<file path="src/rtl/rs_forney_eval.sv">
// rs_forney_eval: Forney error-value evaluator for the Reed-Solomon decoder.
// Takes the error-locator polynomial, the error-evaluator polynomial and the
// Chien location list in one bundle. It then produces one error magnitude per
// location slot, one slot per cycle, and holds the result until it is taken.
//
// Ports:
//   clk, rst             clock, asynchronous active-high reset
//   in_valid/in_ready    input bundle handshake (lambda, omega, err_loc)
//   lambda               L0..LT, Li at [i*SYM_BW +: SYM_BW]
//   omega                W0..W(T-1), same packing
//   err_loc              location per slot, all-ones = empty slot
//   out_valid/out_ready  result handshake
//   err_val              error magnitude per slot
//   err_loc_out          slot locations forwarded from the input
//   err_cnt              number of non-empty slots
//   err_fail             at least one slot failed its check
module rs_forney_eval #(
  parameter int               SYM_BW    = 8,
  parameter int               T         = 4,
  parameter int               N_NUM     = 16,
  parameter logic [SYM_BW:0]  PRIM_POLY = 9'h11D,
  parameter int               FCR       = 1,
  parameter int               CNT_BW    = $clog2(T+1)
) (
  input  logic                    clk,
  input  logic                    rst,
  input  logic                    in_valid,
  output logic                    in_ready,
  input  logic [SYM_BW*(T+1)-1:0] lambda,
  input  logic [SYM_BW*T-1:0]     omega,
  input  logic [SYM_BW*T-1:0]     err_loc,
  output logic                    out_valid,
  input  logic                    out_ready,
  output logic [SYM_BW*T-1:0]     err_val,
  output logic [SYM_BW*T-1:0]     err_loc_out,
  output logic [CNT_BW-1:0]       err_cnt,
  output logic                    err_fail
);

  typedef logic [SYM_BW-1:0] sym_t;
  typedef enum logic [1:0] {IDLE, CALC, DONE} state_t;

  localparam int   Q     = (1 << SYM_BW) - 1;
  localparam int   KW    = (T > 1) ? $clog2(T) : 1;
  localparam sym_t ONES  = '1;
  localparam sym_t ALPHA = sym_t'(2);
  // Exponent (1-FCR) mod (2^m-1), folded to a constant.
  localparam sym_t EXP_X = sym_t'((((1 - FCR) % Q) + Q) % Q);

  // Shift-and-add multiply with reduction by the primitive polynomial.
  function automatic sym_t gf_mul(input sym_t a, input sym_t b);
    sym_t r, s;
    r = '0;
    s = a;
    for (int i = 0; i < SYM_BW; i++) begin
      if (b[i]) r ^= s;
      s = {s[SYM_BW-2:0], 1'b0} ^ (s[SYM_BW-1] ? PRIM_POLY[SYM_BW-1:0] : '0);
    end
    return r;
  endfunction

  // Square-and-multiply exponentiation; e is any SYM_BW-bit exponent.
  function automatic sym_t gf_pow(input sym_t base, input sym_t e);
    sym_t r, b;
    r = sym_t'(1);
    b = base;
    for (int i = 0; i < SYM_BW; i++) begin
      if (e[i]) r = gf_mul(r, b);
      b = gf_mul(b, b);
    end
    return r;
  endfunction

  state_t             state_q, state_d;
  logic   [KW-1:0]    k_q;
  sym_t   [T:0]       lam_q;
  sym_t   [T-1:0]     om_q, loc_q, val_acc, val_nxt;
  logic   [CNT_BW-1:0] cnt_acc, cnt_nxt;
  logic               fail_acc, fail_nxt;
  logic               last_slot;

  sym_t p, x, y, y2, l, d, w, slot_val;
  logic slot_fail, slot_cnt;

  assign last_slot = (k_q == KW'(T - 1));

  // Per-slot evaluation for the slot addressed by k_q.
  always_comb begin
    p         = loc_q[k_q];
    slot_val  = '0;
    slot_fail = 1'b0;
    slot_cnt  = 1'b0;
    // alpha^(2^m-1-p); for p=0 this is alpha^(2^m-1) = 1, same as alpha^0.
    y  = gf_pow(ALPHA, ONES - p);
    x  = gf_pow(ALPHA, p);
    y2 = gf_mul(y, y);
    l  = '0;
    for (int i = T; i >= 0; i--) l = gf_mul(l, y) ^ lam_q[i];
    w  = '0;
    for (int i = T - 1; i >= 0; i--) w = gf_mul(w, y) ^ om_q[i];
    // Formal derivative in characteristic 2 keeps only odd terms: Horner in Y^2.
    d  = '0;
    for (int i = T; i >= 1; i--)
      if ((i % 2) == 1) d = gf_mul(d, y2) ^ lam_q[i];
    if (p == ONES) begin
      slot_cnt = 1'b0;
    end else if (int'(p) >= N_NUM) begin
      slot_cnt  = 1'b1;
      slot_fail = 1'b1;
    end else begin
      slot_cnt = 1'b1;
      if (l != '0 || d == '0) slot_fail = 1'b1;
      else slot_val = gf_mul(gf_mul(gf_pow(x, EXP_X), w), gf_pow(d, ONES - sym_t'(1)));
    end
  end

  always_comb begin
    val_nxt      = val_acc;
    val_nxt[k_q] = slot_val;
    cnt_nxt      = cnt_acc + CNT_BW'(slot_cnt);
    fail_nxt     = fail_acc | slot_fail;
  end

  // FSM: next state and handshake outputs.
  always_comb begin
    state_d   = state_q;
    in_ready  = 1'b0;
    out_valid = 1'b0;
    case (state_q)
      IDLE: begin
        in_ready = !rst;
        if (in_valid) state_d = CALC;
      end
      CALC: if (last_slot) state_d = DONE;
      DONE: begin
        out_valid = 1'b1;
        if (out_ready) state_d = IDLE;
      end
      default: state_d = IDLE;
    endcase
  end

  always_ff @(posedge clk or posedge rst) begin
    if (rst) state_q <= IDLE;
    else     state_q <= state_d;
  end

  always_ff @(posedge clk or posedge rst) begin
    if (rst) begin
      k_q         <= '0;
      lam_q       <= '0;
      om_q        <= '0;
      loc_q       <= '1;
      val_acc     <= '0;
      cnt_acc     <= '0;
      fail_acc    <= 1'b0;
      err_val     <= '0;
      err_loc_out <= '1;
      err_cnt     <= '0;
      err_fail    <= 1'b0;
    end else begin
      case (state_q)
        IDLE: if (in_valid) begin
          lam_q    <= lambda;
          om_q     <= omega;
          loc_q    <= err_loc;
          val_acc  <= '0;
          cnt_acc  <= '0;
          fail_acc <= 1'b0;
          k_q      <= '0;
        end
        CALC: begin
          val_acc  <= val_nxt;
          cnt_acc  <= cnt_nxt;
          fail_acc <= fail_nxt;
          k_q      <= k_q + KW'(1);
          if (last_slot) begin
            err_val     <= val_nxt;
            err_loc_out <= loc_q;
            err_cnt     <= cnt_nxt;
            err_fail    <= fail_nxt;
          end
        end
        default: ;
      endcase
    end
  end

endmodule

</file>
<file path="config.mk">
export PLATFORM = asap7
export DESIGN_NAME = rs_forney_eval
export DESIGN_NICKNAME = d
export VERILOG_FILES = /design/src/rtl/rs_forney_eval.sv
export SDC_FILE = /design/constraint.sdc
export NUM_CORES = 2
export LEC_CHECK = 0
export ABC_AREA = 1
export BUFFER_PORTS_ARGS = -buffer_cell BUFx3_ASAP7_75t_R
export CORE_ASPECT_RATIO = 0.8
export CORE_UTILIZATION = 30
export CORNER = WC
export DETAILED_ROUTE_END_ITERATION = 8
export GPL_ROUTABILITY_DRIVEN = 0
export PLACE_DENSITY = 0.5
export SYNTH_ARGS = -nofsm -noshare
export SYNTH_HDL_FRONTEND = slang
export SYNTH_SLANG_ARGS = --single-unit
</file>
<file path="constraint.sdc">
# times in ps, capacitances in fF
create_clock -name clk -period 6070 [get_ports clk]
set_input_delay 1517.5 -clock clk [delete_from_list [all_inputs] [get_ports clk]]
set_output_delay 1517.5 -clock clk [all_outputs]
set_load 5 [all_outputs]
</file>
== Yosys cells after proc, flatten, opt, wreduce, memory -nomap -nowiden ==
Index checks and enable logic that the tools add are counted.

* Flip-flop bits (word level): 212
* Latch bits: 0
* Memory bits (writable): 0
* Bits in read-only memories: 0
* Input port bits: 108
* Output and inout bits: 70
* Word-level logic and storage cells: 1258
* Memories kept: 0

* $add $sub $neg: 3
* $mul: 0
* Divide/modulo/power cells: 0
* Order comparisons: 3
* Equality and inequality tests: 7
* Shifts and indexed selects: 0
* Mux-type cells: 812
* Bitwise logic cells: 397
* Reduce and logical (&&, ||, !) cells: 11

{| class="wikitable"
|+ Operators by type and width
! operator !! count
|-
| 2-to-1 mux 8 bit || 579
|-
| bitwise XOR 8 x 5 -> 8 bit || 197
|-
| bitwise XOR 8 bit || 185
|-
| 2-to-1 mux 5 bit || 199
|-
| case mux 32 bit (2 select lines) || 1
|-
| bitwise mux 32 bit || 1
|-
| 2-to-1 mux 32 bit || 1
|-
| binary-select mux 8 bit (select 2 bit) || 1
|-
| demux 8 bit (select 2 bit) || 1
|-
| 2-to-1 mux 2 bit || 7
|-
| 2-to-1 mux 7 bit || 2
|-
| inverter 1 bit || 14
|-
| 2-to-1 mux 6 bit || 2
|-
| 2-to-1 mux 1 bit || 9
|-
| 2-to-1 mux 3 bit || 3
|-
| == test 8 bit (second input constant) || 1
|-
| greater-or-equal comparator 8 x 5 -> 1 bit (second input constant) || 1
|-
| logical NOT 8 bit || 1
|-
| 2-to-1 mux 4 bit || 2
|-
| nonzero test 8 bit || 1
|-
| subtractor 8 bit (first input constant) || 1
|-
| != test 2 bit (second input constant) || 3
|-
| case mux 2 bit (3 select lines) || 1
|-
| case mux 3 bit (2 select lines) || 1
|-
| other kinds (16) || 19
|}

== Depth between registers and ports, before layout ==
* Depth in word-level cells: 508
* Gate-level depth with buffers: 129

== Worst setup path after synthesis ==
Ideal clock, no wire load.

* Path type: register to register
* From: register k_q[0]
* To: register val_acc[23] (netlist bit)
* Arrival time: 4511.6 ps
* Setup slack: 1518.8 ps
* Stages on the path, launching flop included: 111
* Cell sequence: DFFASRHQNx1 BUFx6f BUFx6f NOR2x2 OAI21x1 NAND2x1 BUFx6f NAND2x1 NAND3x1 NAND2x1 NAND2x1 XNOR2x2 NOR2x1 OAI21x1 NAND2x1 INVx3 AOI21x1 NOR2x1 (+75 left out) BUFx4f NAND3x1 NAND2x2 NAND2x1 AOI21x1 XOR2x2 NOR2x1 OAI21x1 NAND2x1 NAND2x1 XNOR2x1 XNOR2x2 AND2x4 NOR2x1 NAND2x1 AOI21x1 AOI21x1 OAI21x1

{| class="wikitable"
|+ RTL lines
! element !! RTL line !! text
|-
| start, declared || 75 || <nowiki>logic [KW-1:0] k_q;</nowiki>
|-
| start signal, assigned || 176 || <nowiki>k_q <= k_q + KW'(1);</nowiki>
|-
| end signal, assigned || 173 || <nowiki>val_acc <= val_nxt;</nowiki>
|-
| end, declared || 77 || <nowiki>sym_t [T-1:0] om_q, loc_q, val_acc, val_nxt;</nowiki>
|}

==> run metrics <==
fmax=171 MHz; IO Port Bufs=177; I/O pin count=178; Post-CTS Hold Fix Bufs=0; vias in the first global route=47800; Final Max Tran Viols=0; # clock sinks=204; gr ovfl total=0; core area=2460 sq um; RSZ-0062 raised after global routing=false; critical path fanouts, max=22; CTS Buf Count=15; via count=54100; Vias/cell=7.66; Mapped Avg Cell Area=0.118 sq um; critical path launch point type=flop; DRC=0; TritonRoute pass-1 iters=4; Clk Latency, worst-skew pair=108 ps; Post-DRT Antenna Nets=0; nets=6668; clock slew at reported path FFs=23 ps; Mapped Area=743 sq um; first-iteration detailed-routing DRC count=651; Core Rows=164; most frequently used flop master after synthesis=DFFASRHQNx1; hpwl dp=15500 um; Worst EP arrival=5896 ps; slew margin rel.=15.9%; chip height=46.5 um; Final Hold Fails=0; share of post-route cells with drive strength above 1=26.6%; CP max-delay cell=DFFASRHQNx1; Worst Max-Slew Pin Slew=269 ps; CTS max path bufs=3; commonest non-fill, non-tap cell in the layout=NOR2x1; final worst slack=238 ps; GRT Resource Usage Total=8.28%; H-tree depth=1; P&R area growth vs syn=4.42%; die width=57.6 um; kind of end point of the critical path=flop; most frequent cells in the layout=NOR2x1 (984), XOR2x2 (939), NAND2x1 (843), AOI21x1 (735), OAI21x1 (724); pre-CTS setup slack=108 ps; Seq cells post-synth=204; YS warnings=1; sequential fraction of the synthesis area=10.4%; max incr delay on CP=122 ps; starting density of the core=30.2%; Fill cells=11800; root buf cell=BUFx16f; setup tns final=0 ps; TritonCTS clock tree=done; CP Data Required Time=6134 ps; diode count=0; status=completed; setup violators final=0; cell count after synthesis=6297; first-pass GRT wire length=28200 um; largest net degree at the start of global routing=90; period utilization=96.1%; min Tclk post-route=5832 ps; Distinct cells, synth=46; fraction of registers with async set/reset=100%; Min Hold Slack=87.1 ps; Die Area=2680 sq um; Max-cap violations=0; worst clock skew=10.7 ps; CP dominant cell by count=OAI21x1; hold crit path type=reg -> reg; type of the worst setup path=reg -> reg; WL final=19000 um; wire length per cell=2.69 um
through the flow:
| step | std cells | util [%] | area [sq um] |
|---|---|---|---|
| after floorplan | 6500 | - | 752 |
| after global routing | 7061 | 31.5 | 776 |
| after global placement | 7028 | 31.1 | 767 |
| after CTS | 7052 | 31.5 | 775 |
| final | 7061 | 31.5 | 776 |
| after detailed placement | 7028 | 31.1 | 767 |
flip-flops by register name (all words and copies together), names as in the netlist:
name / flops
err_cnt: 3
err_fail: 1
err_val: 32
om_q: 32
err_loc_out: 32
val_acc: 24
k_q: 2
loc_q: 32
fail_acc: 1
lam_q: 40
state_q: 2
cnt_acc: 3
cells by family (layout without fill, tap and decap cells):
group	Yosys count	after routing	synth area share (%)
AOI/OAI and AO/OA	1756	1756	26.6
other	1	204	0.00589
and+or+nand+nor	2443	2444	32.2
buffers and inverters	745	811	6.00
xor gates and xnor gates	1148	1148	24.8
DFF	204	204	10.4
final cells by class:
class	count	area (sq um)	area share, %
multi-input combinational	5348	622	80.1
tie	204	8.92	1.15
sequential	204	77.3	9.97
timing repair buffer	246	21.4	2.75
tap	494	14.4	1.86
clock inverter	5	0.773	0.0996
inverter	541	24.6	3.17
clock buffer	19	7.00	0.902
per-layer routing:
| layer | GRT usage (%) | part of all wire (%) | vias to the layer above | wire length [um] |
|---|---|---|---|---|
| M1 | - | - | 20600 | - |
| M2 | 22.9 | 48 | 31200 | 9130 |
| M3 | 15.6 | 45 | 2045 | 8600 |
| M4 | 1.08 | 5.8 | 161 | 1100 |
| M5 | 0.559 | 1.0 | 0 | 191 |
| M6 | 0 | 0 | 0 | 0 |
| M7 | 0 | 0 | - | 0 |
critical path, delay by kind of cell (launching register included):
kind,cells,cell delay [ps]
flip-flops,1,122
buffers and inverters,10,735
XOR/XNOR,14,866
AO/OA/AOI/OAI,34,1446
AND/OR/NAND/NOR,48,2536
Yosys cell counts, types with 5 or more instances:
| cell | n | area [sq um] |
|---|---|---|
| BUFx4f | 25 | 2.92 |
| AND2x2 | 158 | 13.8 |
| XOR2x2 | 939 | 151 |
| XNOR2x2 | 205 | 32.9 |
| BUFx8 | 5 | 0.875 |
| OA21x2 | 24 | 2.45 |
| AOI21x1 | 735 | 85.7 |
| BUFx6f | 36 | 5.25 |
| OAI21x1 | 724 | 84.4 |
| NOR3x1 | 73 | 11.7 |
| DFFASRHQNx1 | 204 | 77.3 |
| NAND3x1 | 206 | 33.0 |
| NOR2x2 | 34 | 4.96 |
| AND3x1 | 51 | 4.46 |
| OR3x1 | 8 | 0.700 |
| OAI22x1 | 5 | 0.729 |
| BUFx3 | 18 | 1.57 |
| BUFx2 | 107 | 7.80 |
| NOR2x1 | 986 | 86.3 |
| NAND2x1 | 845 | 73.9 |
| OR2x2 | 24 | 2.10 |
| NAND2x2 | 44 | 6.42 |
| BUFx5 | 10 | 1.17 |
| INVx3 | 7 | 0.510 |
| INVx1 | 513 | 22.4 |
| AO21x1 | 254 | 22.2 |
| INVx2 | 15 | 0.875 |
repair_timing:
item                       in CTS  in global routing
gates resized for setup         0                  6
setup buffers                   0                  8
setup endpoints to repair       0                 56
final timing paths:
kind | startpoint | endpoint | slack, ps | depth (start not counted)
worst max-delay path | k_q[0] | val_acc[23] | 238 | 106
worst min-delay path | val_acc[19] | val_acc[19] | 87 | 1
worst max register to register | k_q[0] | val_acc[23] | 238 | 106
worst min register to register | val_acc[19] | val_acc[19] | 87 | 1
max in group asynchronous | rst | loc_q[23] | 4237 | 4
min in group asynchronous | rst | lam_q[5] | 1454 | 2
Power is not shown: default switching activity piles up to over one toggle a cycle in this logic, so the estimate is an artifact.
